<file path="src/rtl/seg_pkg.sv">
// Shared definitions for the 4-digit 7-segment display path.
//   AN_*       : active-low one-hot anode patterns, one per digit slot
//   BCD_BLANK  : digit code the segment decoder renders as all segments off
//   conv_state_e : states of the sequential binary-to-BCD conversion
//   dabble_adj : double-dabble nibble correction (+3 when the nibble is >= 5)
package seg_pkg;

    localparam logic [3:0] AN_UNITS  = 4'b1110;
    localparam logic [3:0] AN_TENS   = 4'b1101;
    localparam logic [3:0] AN_HUND   = 4'b1011;
    localparam logic [3:0] AN_THOU   = 4'b0111;

    localparam logic [3:0] BCD_BLANK = 4'hF;

    typedef enum logic [1:0] {
        IDLE,
        SHIFT,
        COMMIT
    } conv_state_e;

    function automatic logic [3:0] dabble_adj(input logic [3:0] nib);
        return (nib >= 4'd5) ? nib + 4'd3 : nib;
    endfunction

endpackage

</file>
<file path="src/rtl/bin8_to_bcd_seq.sv">
// Sequential double-dabble converter: 8-bit binary to 3 BCD digits.
//   clk_i   : clock, rising edge
//   rst_i   : asynchronous active-high reset
//   start_i : begin a conversion of bin_i (honoured in IDLE and COMMIT only)
//   bin_i   : binary value to convert
//   bcd_o   : {hundreds, tens, units}, valid while valid_o is high
//   valid_o : high for the single COMMIT cycle after the 8th shift
// A start during COMMIT reloads immediately, so back-to-back conversions
// take exactly 9 edges each.
module bin8_to_bcd_seq
    import seg_pkg::*;
(
    input  logic        clk_i,
    input  logic        rst_i,
    input  logic        start_i,
    input  logic [7:0]  bin_i,
    output logic [11:0] bcd_o,
    output logic        valid_o
);

    conv_state_e state_q;
    logic [19:0] sr_q;
    logic [2:0]  cnt_q;
    logic [19:0] sr_adj;

    always_comb begin
        sr_adj = {dabble_adj(sr_q[19:16]), dabble_adj(sr_q[15:12]),
                  dabble_adj(sr_q[11:8]), sr_q[7:0]};
    end

    always_ff @(posedge clk_i or posedge rst_i) begin
        if (rst_i) begin
            state_q <= IDLE;
            sr_q    <= '0;
            cnt_q   <= '0;
        end else begin
            unique case (state_q)
                IDLE: begin
                    if (start_i) begin
                        sr_q    <= {12'h000, bin_i};
                        cnt_q   <= '0;
                        state_q <= SHIFT;
                    end
                end
                SHIFT: begin
                    sr_q  <= {sr_adj[18:0], 1'b0};
                    cnt_q <= cnt_q + 3'd1;
                    if (cnt_q == 3'd7) begin
                        state_q <= COMMIT;
                    end
                end
                COMMIT: begin
                    if (start_i) begin
                        sr_q    <= {12'h000, bin_i};
                        cnt_q   <= '0;
                        state_q <= SHIFT;
                    end else begin
                        state_q <= IDLE;
                    end
                end
                default: state_q <= IDLE;
            endcase
        end
    end

    assign bcd_o   = sr_q[19:8];
    assign valid_o = (state_q == COMMIT);

endmodule

</file>
<file path="src/rtl/seg_scan_ctrl.sv">
// Display sequencing controller: converts a loaded 8-bit value to BCD,
// applies optional leading-zero blanking and scans the 4 digits.
//   clk    : clock, rising edge
//   rst    : asynchronous active-high reset
//   data   : binary value, sampled on an edge where load=1
//   load   : single-cycle conversion request
//   anodes : active-low one-hot digit select (1110 = units ... 0111 = thousands)
//   digit  : BCD value of the selected digit, 4'hF = blank
//   busy   : conversion running or a value queued
//   done   : one-cycle pulse after new digits are committed
module seg_scan_ctrl
    import seg_pkg::*;
#(
    parameter int unsigned REFRESH_DIV = 50000,
    parameter bit          BLANK_LZ    = 1'b1
) (
    input  logic       clk,
    input  logic       rst,
    input  logic [7:0] data,
    input  logic       load,
    output logic [3:0] anodes,
    output logic [3:0] digit,
    output logic       busy,
    output logic       done
);

    localparam int unsigned CW = $clog2(REFRESH_DIV);

    logic [CW-1:0] refresh_q;
    logic          tick;
    logic [3:0]    anodes_q;
    logic [3:0]    thou_q, hund_q, tens_q, units_q;
    logic [3:0]    hund_d, tens_d, units_d;
    logic          pending_q;
    logic [7:0]    pend_val_q;
    logic          busy_q, busy_d;
    logic          done_q;

    logic          conv_start;
    logic [7:0]    conv_bin;
    logic [11:0]   conv_bcd;
    logic          conv_valid;

    bin8_to_bcd_seq u_bcd (
        .clk_i   (clk),
        .rst_i   (rst),
        .start_i (conv_start),
        .bin_i   (conv_bin),
        .bcd_o   (conv_bcd),
        .valid_o (conv_valid)
    );

    assign tick = (refresh_q == CW'(REFRESH_DIV - 1));

    // A load on the commit edge is the newest value, so it restarts the
    // engine directly instead of sitting in the pending buffer.
    always_comb begin
        conv_start = (load && !busy_q) || (conv_valid && (load || pending_q));
        conv_bin   = load ? data : pend_val_q;
        busy_d     = busy_q;
        if (conv_start) begin
            busy_d = 1'b1;
        end else if (conv_valid) begin
            busy_d = 1'b0;
        end
    end

    // Tens are only blanked when hundreds are blanked too.
    always_comb begin
        units_d = conv_bcd[3:0];
        tens_d  = conv_bcd[7:4];
        hund_d  = conv_bcd[11:8];
        if (BLANK_LZ && conv_bcd[11:8] == 4'd0) begin
            hund_d = BCD_BLANK;
            if (conv_bcd[7:4] == 4'd0) begin
                tens_d = BCD_BLANK;
            end
        end
    end

    always_ff @(posedge clk or posedge rst) begin
        if (rst) begin
            refresh_q <= '0;
            anodes_q  <= AN_UNITS;
        end else begin
            refresh_q <= tick ? '0 : refresh_q + 1'b1;
            if (tick) begin
                anodes_q <= {anodes_q[2:0], anodes_q[3]};
            end
        end
    end

    always_ff @(posedge clk or posedge rst) begin
        if (rst) begin
            pending_q  <= 1'b0;
            pend_val_q <= '0;
            busy_q     <= 1'b0;
            done_q     <= 1'b0;
            thou_q     <= '0;
            hund_q     <= '0;
            tens_q     <= '0;
            units_q    <= '0;
        end else begin
            busy_q <= busy_d;
            done_q <= conv_valid;
            if (conv_valid) begin
                pending_q <= 1'b0;
                thou_q    <= BLANK_LZ ? BCD_BLANK : 4'h0;
                hund_q    <= hund_d;
                tens_q    <= tens_d;
                units_q   <= units_d;
            end else if (load && busy_q) begin
                pending_q  <= 1'b1;
                pend_val_q <= data;
            end
        end
    end

    always_comb begin
        unique case (anodes_q)
            AN_UNITS: digit = units_q;
            AN_TENS:  digit = tens_q;
            AN_HUND:  digit = hund_q;
            AN_THOU:  digit = thou_q;
            default:  digit = BCD_BLANK;
        endcase
    end

    assign anodes = anodes_q;
    assign busy   = busy_q;
    assign done   = done_q;

endmodule
</file>
<file path="config.mk">
export PLATFORM = asap7
export DESIGN_NAME = seg_scan_ctrl
export DESIGN_NICKNAME = d
export VERILOG_FILES = /design/src/rtl/seg_pkg.sv /design/src/rtl/bin8_to_bcd_seq.sv /design/src/rtl/seg_scan_ctrl.sv
export SDC_FILE = /design/constraint.sdc
export NUM_CORES = 1
export LEC_CHECK = 0
export BUFFER_PORTS_ARGS = -buffer_cell BUFx3_ASAP7_75t_R
export CAP_MARGIN = 15
export CELL_PAD_IN_SITES_DETAIL_PLACEMENT = 1
export CELL_PAD_IN_SITES_GLOBAL_PLACEMENT = 1
export CORE_MARGIN = 2
export CORE_UTILIZATION = 50
export CORNER = WC
export DETAILED_ROUTE_END_ITERATION = 12
export PLACE_DENSITY = 0.88
export SLEW_MARGIN = 30
export SYNTH_ARGS = -nofsm -noshare
export SYNTH_HDL_FRONTEND = slang
export SYNTH_SLANG_ARGS = --single-unit
</file>
<file path="constraint.sdc">
# times in ps, capacitances in fF
create_clock -name clk -period 486 [get_ports clk]
set_input_delay 0 -clock clk [delete_from_list [all_inputs] [get_ports clk]]
set_output_delay 0 -clock clk [all_outputs]
set_load 0.5 [all_outputs]
</file>
Word level (Yosys, flattened, before mapping)
Cells that the tools add are included.
- register bits after elaboration: 69
- latch bits: 0
- RAM bits: 0
- ROM bits: 0
- bits of input ports: 11
- logic and storage cells: 70
- memories kept: 0
- $add $sub $neg: 5
- $mul: 0
- div/mod/pow operators: 0
- order comparisons: 3
- eq/ne operators: 11
- shift-type cells: 0
- mux-type cells: 21
- bitwise logic cells: 1
- reduce and logical (&&, ||, !) cells: 16
- operator list (cell ; count):
    $pmux W20 S2 ; 1
    $mux W20 ; 1
    $mux W4 ; 5
    $add A16 B1 Y16 const B ; 1
    $eq A16 B16 Y1 const B ; 1
    $mux W16 ; 1
    $pmux W4 S4 ; 1
    $eq A4 B4 Y1 const B ; 3
    $ge A4 B3 Y1 const B ; 3
    $add A4 B2 Y4 const B ; 2
    $logic_not A4 Y1 ; 2
    $mux W8 ; 1
    $mux W3 ; 2
    $pmux W2 S3 ; 1
    $pmux W3 S2 ; 1
    $reduce_and A2 Y1 ; 3
    $reduce_bool A2 Y1 ; 3
    $mux W1 ; 5
    $eq A4 B3 Y1 const B ; 1
    $mux W2 ; 2
    $ne A2 B1 Y1 const B ; 2
    $add A3 B1 Y3 const B ; 1
    $add A3 B2 Y3 const B ; 1
    $eq A3 B3 Y1 const B ; 1
    other kinds (9) ; 12

Longest topological paths before layout
Gate-level depths: netlist of the first run.
- depth after elaboration: 5
- mapped depth: 9
- gate-level depth less buffers: 6

Hierarchy
From an unflattened synthesis of the first run, not the netlist that was laid out.
- cell total of the unflattened synthesis: 364
- area total of the unflattened synthesis: 54.442 um2
- by module, submodules not included (module ; instances ; cells an instance ; area each (um2)):
    seg_scan_ctrl ; 1 ; 219 ; 33.286
    bin8_to_bcd_seq ; 1 ; 145 ; 21.156

Worst setup path before layout of the first run
Ideal clock, no wire load.
- path type: reg-to-reg
- start point: register refresh_q[0]
- end point: register refresh_q[14]
- library setup time: 33.2 ps
- data arrival time: 417.3 ps
- slack: 35.5 ps
- stages on the path, launching flop included: 7
- path buffers: 1
- period minus slack after synthesis: 450.5 ps
- path through: DFFASRHQNx1 OR4x2 OR5x1 BUFx6f OR3x1 XNOR2x1 AND2x4
- word-level cells in the longest chain between the ends: 2
- elaborated cells between the ends (all ways): 3
- RTL lines (what ; line ; source):
    start: declaration ; seg_scan_ctrl.sv:29 ; logic [CW-1:0] refresh_q;
    start signal: assignment ; seg_scan_ctrl.sv:86 ; refresh_q <= tick ? '0 : refresh_q + 1'b1;
    $add A16 B1 Y16 / $eq A16 B16 Y1 (equally long branches) ; seg_scan_ctrl.sv:86, seg_scan_ctrl.sv:53 ;
    $mux W16 (*) ; seg_scan_ctrl.sv:86 ;
Every way passes the cells marked *; elsewhere a longest branch is shown, timed or not.
A chain may end at the register's enable or synchronous reset.

Worst setup path after layout of the first run
- start point: register refresh_q[2]
- end point: register refresh_q[12]
Same word-level chain as after synthesis.

==> out/metrics.cfg, run 1 <==
[outcome]
status=completed

[finish]
antennaDiodeCount=0
fillers=738
fin_area_um2=63.74
fin_util_pct=62.85
fin_nets=487
layout-drive-gt1-share_pct=29.73
multi_input_area_um2=23.12
area_delta_synth_final_pct=21.24
area.sequential_um2=26.16
layout_common_cells=69 x DFFASRHQNx1, 69 x TIEHIx1, 63 x BUFx2, 37 x NAND2x1, 30 x AND3x1

[power]
p_leak_nw=624.2
power_density_mw_per_mm2=7113
ir_drop_mv=3.595

[floorplan]
num_rows=37
die_y_um=14.25
coreArea_um2=101.4
die_w_um=14.25
die_area_um2=203.2
initial_core_util_pct=51.84
io_pins=21

[critical_path]
crit_type=register to register
r2r_setup_slack_ps=26
worstPathCellList=OR4x2, OR5x1, OR3x1, XOR2x2
r2r-end=refresh_q[12]
critPathLaunchType=register
crit_arrival_ps=527
worst_path_max_delay_cell=DFFASRHQNx1
cpPeakStageDelay_ps=114
crit_path_end_kind=register
reg2reg_from=refresh_q[2]
reg2reg_depth=4
cp_max_fo=7
crit_required_ps=553

[place]
gp_congestion=0.5250
place_area_um2=58.63
dp_hpwl_um=698.9
post-place-ws_ps=32.19
io_buffers=20

[sta]
slew_headroom_pct=50.07
hold_ws_ps=11.56
setup_viol=0
final.period_utilization_pct=94.64
min_period_ps=460.0
worstMarginPinSlew_ps=159.8
skew_ps=11.16
fmax_mhz=2174
setup_tns_ps=0
rsz0062_at_grt=no
slew_violations=0
setup_ws_ps=26.04
hold_violations=0

[worst_hold_path]
hp-class=input pin to register
holdPathEnd=pend_val_q[1]
min_from=data[1]
whs_path_depth=5

[logic_synthesis]
syn_inst=342
ys.warnings.count=1
synthDistinctLibCells=38
seq_area_frac_synth_pct=49.75
avgSynthCellArea_um2=0.1537
synthArstFlopShare_pct=100.0
netlist_area_um2=52.58
ys_ff_latch=69
synth-main-ff-cell=DFFASRHQNx1

[grt]
grtUsagem4_pct=1.458
grt_max_degree=40
use_m3_pct=13.36
grt-ovfl-total=0
grt_busiest_layer=M3
grt_usage_pct=6.271
gr-usage-m2_pct=13.24
grt_pass1_vias=3582
grt_pass1_wl_mm=1.724

[clock_network]
cts.sinks=69
cts.htree.levels=3
worstSkewPairLatency_ps=97
clkTransAtPathRegs_ps=53
cts_buffer_depth=2
cts_made_buffers=9
cts_tree=done
cts-root-buf=BUFx2

[detailed_routing]
vias=3705
routedWlPerCell_um=1.971
drt_pass1_iterations=4
drt_iter0_markers=79
vias_per_cell=6.676
postRouteAntennaNets=0
drcViolationCount=0
wirelength_mm=1.094

[job]
drv_cap=0

cell usage after synthesis, drive strengths merged, types with 7 or more instances:
library cell / count / area [um2]
AO21: 26 / 2.274
OAI21: 18 / 2.100
INV: 31 / 1.400
AOI21: 8 / 0.9331
AND2: 7 / 0.6707
OR3: 11 / 0.9623
NAND2: 38 / 3.383
AND3: 30 / 2.624
DFFASRHQN: 69 / 26.16
AOI211: 7 / 1.225
BUF: 23 / 1.852
OA21: 17 / 1.735
cells by family (layout without fill, tap and decap cells):
family | count (synthesis) | count (layout) | synth area share (%)
buf+inv | 54 | 125 | 6.184
simple gates | 108 | 108 | 18.89
other cells | 1 | 69 | 0.08319
compound gates | 99 | 99 | 21.71
xor+xnor | 11 | 11 | 3.383
flops | 69 | 69 | 49.75
stage by stage:
step / power (mW) / std cells
detailed placement: 0.3595 / 494
global route: 0.4689 / 555
global placement: 0.3544 / 494
finish: 0.4534 / 555
floorplan: 0.3452 / 410
CTS: 0.4506 / 543
cell type report:
class / instances / area share (%)
clock buffers: 14 / 2.333
clock inverters: 2 / 0.2287
inverters: 31 / 2.242
multi-input cells: 218 / 36.28
flip-flops and latches: 69 / 41.03
well taps: 74 / 3.385
tie cells: 69 / 4.735
repair buffers: 78 / 9.767
per-layer routing:
metal / vias to the layer above / routed length, um
M1: 1381 / -
M2: 2096 / 388
M3: 199 / 588
M4: 29 / 81
M5: 0 / 34
M6: 0 / 0
M7: - / 0
worst max path at each step:
| stage | end | startpoint | depth (start not counted) | slack (ps) |
|---|---|---|---|---|
| 2_1_floorplan | refresh_q[14] | refresh_q[0] | 6 | 35 |
| 3_3_place_gp | refresh_q[14] | refresh_q[2] | 5 | 39 |
| 3_5_place_dp | refresh_q[14] | refresh_q[2] | 5 | 32 |
| 4_1_cts | digit[1] | anodes[2] | 5 | 17 |
| 5_1_grt | refresh_q[12] | refresh_q[2] | 4 | 13 |
| 6_report | refresh_q[12] | refresh_q[2] | 4 | 26 |
worst max-delay path, delay by kind of cell (launching register included):
family / cells / cell delay [ps]
xor+xnor: 1 / 53
flops: 1 / 114
simple gates: 3 / 264
flip-flops by register name, summed over array words and instances, names as in the netlist:
signal,count
anodes,4
busy,1
done,1
hund_q,4
pend_val_q,8
pending_q,1
refresh_q,16
tens_q,4
thou_q,1
u_bcd.cnt_q,3
u_bcd.sr_q,20
u_bcd.state_q,2
units_q,4
power by group:
part	leakage (nW)	switching, mW	internal, mW
Combinational	437	0.0819	0.0779
Clock	26.6	0.0457	0.0417
Sequential	161	0.0431	0.163
Total	624	0.171	0.282
timing repair:
item                                    in CTS  in global routing
hold endpoints to repair                    60                  8
setup buffers                                0                  3
hold buffers                                33                  7
endpoints found under the setup margin       0                  4
Power figures use the tool's default switching activity.
==> run 2, diff against run 1 <==
--- a/config.mk
+++ b/config.mk
@@ -5,15 +5,15 @@
 export SDC_FILE = /design/constraint.sdc
 export NUM_CORES = 1
 export LEC_CHECK = 0
+export ABC_AREA = 1
 export BUFFER_PORTS_ARGS = -buffer_cell BUFx3_ASAP7_75t_R
 export CAP_MARGIN = 15
 export CELL_PAD_IN_SITES_DETAIL_PLACEMENT = 1
 export CELL_PAD_IN_SITES_GLOBAL_PLACEMENT = 1
-export CORE_MARGIN = 2
 export CORE_UTILIZATION = 50
 export CORNER = WC
 export DETAILED_ROUTE_END_ITERATION = 12
-export PLACE_DENSITY = 0.88
+export PLACE_DENSITY = 0.89
 export SLEW_MARGIN = 30
 export SYNTH_ARGS = -nofsm -noshare
 export SYNTH_HDL_FRONTEND = slang
==> run 2 against run 1 <==
Compared with the run above: sequential power up 6%; die area is 15% lower; routed wire length up 4.0%; via count grew 10%; fmax is 1.7% higher; area after synthesis is 18% higher; register-to-register slack better by 26 ps; hold slack worse by 2.7 ps; clock skew decreased by 5.1 ps; combinational power up 62%; critical endpoint is now digit[0].
==> out/metrics.cfg, run 2 <==
[logic_synthesis]
ys_ff_latch=69
seq_area_frac_synth_pct=42.26
yosysMostFrequentCell=NAND2x1
synthArstFlopShare_pct=100.0
synth_top_area_share_pct=42.26
yosys-top-cells-count=70 x NAND2x1, 69 x DFFASRHQNx1, 65 x NOR2x1, 60 x INVx1, 24 x AOI21x1
netlist_area_um2=61.89
avgSynthCellArea_um2=0.1366
synth-main-ff-cell=DFFASRHQNx1
synthDistinctLibCells=27
ys.warnings.count=1
synth_top_cells_by_area=DFFASRHQNx1 42%, NAND2x1 9.9%, NOR2x1 9.2%
synth_area_leader_cell=DFFASRHQNx1
syn_inst=453

[job]
drv_cap=0

[detailed_routing]
routedWlPerCell_um=1.737
vias=4087
top_layer=M5
vias_per_cell=6.240
drt-m2-wl_um=419
m4_length_um=61
drt_iter0_markers=64
wl_m3_um=631
wirelength_mm=1.138
drt_pass1_iterations=3
postRouteAntennaNets=0
drcViolationCount=0

[sta]
slew_headroom_pct=42.11
hold_ws_ps=8.855
hold_violations=0
final.period_utilization_pct=93.07
worstMarginPinSlew_ps=185.2
setup_viol=0
min_period_ps=452.3
skew_ps=6.101
rsz0062_at_grt=no
fmax_mhz=2211
setup_tns_ps=0
slew_violations=0

[floorplan]
coreArea_um2=119.6
die_y_um=13.13
die_w_um=13.13
io_pins=21
initial_core_util_pct=51.77
num_rows=40
die_area_um2=172.3

[power]
ir_drop_mv=3.113
power_density_mw_per_mm2=7658
p_leak_nw=673.8

[place]
gp_congestion=0.5170
io_buffers=20
dp_hpwl_um=822.4

[finish]
fillers=897
largestRegisters=u_bcd.sr_q (20), refresh_q (16), pend_val_q (8)
layout_common_cells=70 x NAND2x1, 69 x DFFASRHQNx1, 69 x TIEHIx1, 65 x NOR2x1, 59 x INVx1
antennaDiodeCount=0
fin_nets=586
final_common_cell=NAND2x1
area_delta_synth_final_pct=16.11
area.sequential_um2=26.16
multi_input_area_um2=31.11
layout-drive-gt1-share_pct=21.22
largest_reg_flops=20
regMostFlops=u_bcd.sr_q

[critical_path]
crit_required_ps=486
crit_buf_inv=2
crit_top_cell=NOR2x1
r2r_setup_slack_ps=52
crit_path_end_kind=output pin
reg2reg_from=u_bcd.state_q[0]
crit_family=simple AND/OR/NAND/NOR gates
crit_type=register to output pin
worst_path_max_delay_cell=DFFASRHQNx1
cp_max_fo=6
worstPathCellList=NOR2x1, INVx1, AOI21x1, NOR2x1, NOR2x1, NAND2x1, BUFx3
cpPeakStageDelay_ps=127
reg2reg_depth=5
r2r-end=u_bcd.sr_q[7]
crit_arrival_ps=452
critPathLaunchType=register

[clock_network]
cts_buffer_depth=2
clkTransAtPathRegs_ps=32
cts_tree=done
worstSkewPairLatency_ps=91
cts.sinks=69
postCtsResizedCells=0
cts-root-buf=BUFx4
cts.htree.levels=3
cts_made_buffers=9

[grt]
grt_pass1_vias=4106
grt_max_degree=47
grt-ovfl-total=0
grt_usage_pct=8.416
grt_pass1_wl_mm=1.919

[outcome]
status=completed

[worst_hold_path]
min_from=data[0]
whs_path_depth=6
holdPathEnd=u_bcd.sr_q[0]
hp-class=input pin to register

==> run 2: changes by cell type in the layout (fill, tap and decap cells not counted), moves of 6 or more <==
cell	before	now
NOR2x1	6	65
AOI21x1	8	24
BUFx2	63	37
OR3x1	11	3
BUFx4	0	9
NAND2x1	37	70
AOI211x1	7	1
AND3x1	30	17
AND2x2	6	14
XOR2x2	6	12
NAND3x1	1	12
INVx1	28	59
==> run 2: worst max path at each step <==
stage	from	endpoint	slack [ps]	cells after the start
floorplan	rst	anodes[1]	58	1
global placement	u_bcd.state_q[0]	u_bcd.cnt_q[1]	67	5
detailed placement	u_bcd.state_q[0]	u_bcd.cnt_q[1]	54	5
CTS	anodes[0]	digit[0]	8	8
global route	anodes[2]	digit[1]	11	7
finish	anodes[2]	digit[0]	34	7
==> run 2: final cells by class <==
class                           instances  area share (%)
Multi-Input combinational cell        300           43.29
Sequential cell                        69           36.40
Timing Repair Buffer                   60           7.060
Tie cell                               69           4.200
Inverter                               66           4.179
Tap cell                               80           3.246
Clock buffer                           11           1.623
==> run 2: kinds of logic (layout without fill, tap and decap cells) <==
group,Yosys count,in the layout,synth area share (%)
AND/OR/NAND/NOR,189,189,28.90
AO/OA/AOI/OAI,96,96,17.48
buffers and inverters,83,137,7.397
flip-flops,69,69,42.26
XOR/XNOR,15,15,3.887
other,1,69,0.07067
==> run 2: tightest hold or removal path, stage by stage <==
cell and delay [ps]:
BUFx2 23, BUFx3 24, BUFx2 28, NOR2x1 15
AO21x1 22, OAI22x1 13
==> run 2: metrics by stage <==
stage / worst slack, ps / util, % / area [um2] / instances / total power, mW
2_1_floorplan: 58.31 / - / 64.87 / 521 / 0.4469
3_3_place_gp: 66.54 / 56.87 / 67.99 / 612 / 0.4621
3_5_place_dp: 54.26 / 56.87 / 67.99 / 612 / 0.4706
4_1_cts: 8.323 / 59.49 / 71.12 / 650 / 0.5514
5_1_grt: 10.67 / 60.11 / 71.86 / 655 / 0.5755
6_report: 33.70 / 60.11 / 71.86 / 655 / 0.5503
==> run 2: timing repair <==
action                                  CTS  global route
hold buffers                             27             2
setup buffers                             0             1
endpoints found under the setup margin    0             4
hold endpoints to repair                 61             9
==> run 2: where the power goes <==
part	leakage [nW]	switching (mW)	internal (mW)
sequential	153	0.0446	0.173
combinational	501	0.146	0.113
clock	19.1	0.0400	0.0330
==> run 2: layer usage <==
| layer | track usage (%) | vias up |
|---|---|---|
| M6 | 0 | 0 |
| M2 | 17.99 | 2320 |
| M5 | 2.796 | 0 |
| M7 | 0 | - |
| M1 | - | 1597 |
| M4 | 2.215 | 27 |
| M3 | 17.93 | 143 |
==> run 3, diff against run 2 <==
--- a/config.mk
+++ b/config.mk
@@ -5,7 +5,7 @@
 export SDC_FILE = /design/constraint.sdc
 export NUM_CORES = 1
 export LEC_CHECK = 0
-export ABC_AREA = 1
+export ABC_AREA = 0
 export BUFFER_PORTS_ARGS = -buffer_cell BUFx3_ASAP7_75t_R
 export CAP_MARGIN = 15
 export CELL_PAD_IN_SITES_DETAIL_PLACEMENT = 1
@@ -13,7 +13,7 @@
 export CORE_UTILIZATION = 50
 export CORNER = WC
 export DETAILED_ROUTE_END_ITERATION = 12
-export PLACE_DENSITY = 0.89
+export PLACE_DENSITY = 0.88
 export SLEW_MARGIN = 30
 export SYNTH_ARGS = -nofsm -noshare
 export SYNTH_HDL_FRONTEND = slang
==> run 3 against run 2 <==
Compared with the run above: combinational power shrank 40%; final area shrank 13%; highest routed layer unchanged; register-to-register slack worse by 35 ps; clock power up 14%; setup slack got worse by 16 ps; first-iteration DRC count up 80%; critical endpoint is now pend_val_q[1]; critical path type is now register to register.
==> out/metrics.cfg, run 3 (synthesized netlist as in run 1, its figures left out) <==
[outcome]
status=completed

[clock_network]
clkTransAtPathRegs_ps=49
cts-root-buf=BUFx2
cts_tree=done
cts.htree.levels=3
postCtsResizedCells=0
cts_made_buffers=9
worstSkewPairLatency_ps=95
cts_buffer_depth=2
cts.sinks=69

[detailed_routing]
drt_pass1_iterations=4
drcViolationCount=0
routedWlPerCell_um=1.884
postRouteAntennaNets=0
vias_per_cell=6.795
vias=3676
drt_iter0_markers=115
wirelength_mm=1.019

[place]
dp.cells=490
gp_congestion=0.5308
dp_hpwl_um=688.7
post-place-ws_ps=33.80
io_buffers=20

[floorplan]
initial_core_util_pct=51.57
num_rows=37
die_w_um=12.25
io_pins=21
coreArea_um2=102.0
die_area_um2=150.2
die_y_um=12.25

[finish]
fin_nets=475
antennaDiodeCount=0
layout-drive-gt1-share_pct=27.62
fin_util_pct=61.42
area_delta_synth_final_pct=19.11
largestRegisters=u_bcd.sr_q (20), refresh_q (16), pend_val_q (8)
largest_reg_flops=20
layout_common_cells=69 x DFFASRHQNx1, 69 x TIEHIx1, 50 x BUFx2, 37 x NAND2x1, 30 x AND3x1
final_cell_count_no_fill=541
regMostFlops=u_bcd.sr_q

[worst_hold_path]
min_from=data[0]
hp-class=input pin to register
holdPathEnd=pend_val_q[0]
whs_path_depth=5

[critical_path]
worst_path_max_delay_cell=DFFASRHQNx1
r2r_setup_slack_ps=18
crit_type=register to register
reg2reg_depth=8
reg2reg_from=u_bcd.state_q[0]
crit_family=flip-flops
worstPathCellList=NAND2x2, INVx2, OR3x1, BUFx3, BUFx3, NAND2x1, OA21x2, BUFx2
crit_required_ps=555
crit_path_end_kind=register
crit_top_cell=BUFx3
crit_buf_inv=4
cp_max_fo=7
r2r-end=pend_val_q[1]
crit_arrival_ps=538
critPathLaunchType=register
cpPeakStageDelay_ps=139

[grt]
grt_max_degree=28
grt_usage_pct=8.639
grt_pass1_wl_mm=1.687
grt-ovfl-total=0
grt_pass1_vias=3495

[sta]
setup_ws_ps=17.59
slew_headroom_pct=44.42
slew_violations=0
worstMarginPinSlew_ps=177.8
skew_ps=8.001
setup_viol=0
final.period_utilization_pct=96.38
min_period_ps=468.4
hold_violations=0
fmax_mhz=2135

[power]
power_frac_clock_pct=18.6
power_density_mw_per_mm2=7135
pwr-share-comb_pct=35.1
p_leak_nw=606.3
power_switching_mw=0.1671
internal-power_mw=0.2791
seq_power_share_pct=46.3
swShare_pct=37.40
ir_drop_mv=3.335

[job]
drv_cap=0

## run 3: cell type report
type                            count  area, um2
Clock buffer                       14      1.487
Fill cell                         734      39.34
Inverter                           31      1.429
Multi-Input combinational cell    218      23.12
Sequential cell                    69      26.16
Tap cell                           74      2.158
Tie cell                           69      3.018
Timing Repair Buffer               66      5.249
## run 3: per-layer routing
layer / vias up / wire (um) / global-route usage [%]
M6: 0 / 0 / 0
M5: 0 / 34 / 3.621
M4: 25 / 64 / 1.363
M3: 181 / 534 / 17.44
M1: 1353 / - / -
M7: - / 0 / 0
M2: 2117 / 387 / 19.93
## run 3: worst min-delay path: stages
cell,delay [ps]
BUFx2,23
BUFx3,24
BUFx2,28
OA21x2,34
BUFx2,26
## run 3: timing repair
item | 4_1_cts | 5_1_grt
hold endpoints to repair | 61 | 0
setup endpoints to repair | 0 | 4
setup buffers | 0 | 3
hold buffers | 32 | 0
## run 3: per-stage QoR
step           cell area, um2  setup TNS [ps]  hold slack (ps)  total power, mW
2_1_floorplan           55.55               0            6.634           0.3452
3_3_place_gp            58.32               0            37.65           0.3535
3_5_place_dp            58.32               0            40.97           0.3591
4_1_cts                 62.14               0            6.677           0.4453
5_1_grt                 62.62          -1.459            1.452           0.4633
6_report                62.62               0            11.45           0.4468
## run 3: power groups by stage
stage	Clock [mW]	Combinational (mW)	Sequential [mW]
final	0.0831	0.157	0.207
after global placement	0	0.145	0.209
after floorplan	0	0.149	0.196
after detailed placement	0	0.149	0.210
after global routing	0.0888	0.165	0.210
after CTS	0.0838	0.155	0.207
## run 3: worst max-delay path by stage
stage                           from             to  slack [ps]  cells after the start
finish              u_bcd.state_q[0]  pend_val_q[1]          18                      8
CTS                        anodes[2]       digit[1]          24                      5
floorplan               refresh_q[0]  refresh_q[14]          35                      6
detailed placement      refresh_q[2]  refresh_q[14]          34                      5
global placement        refresh_q[2]  refresh_q[14]          40                      5
global route               anodes[2]       digit[1]          -1                      5
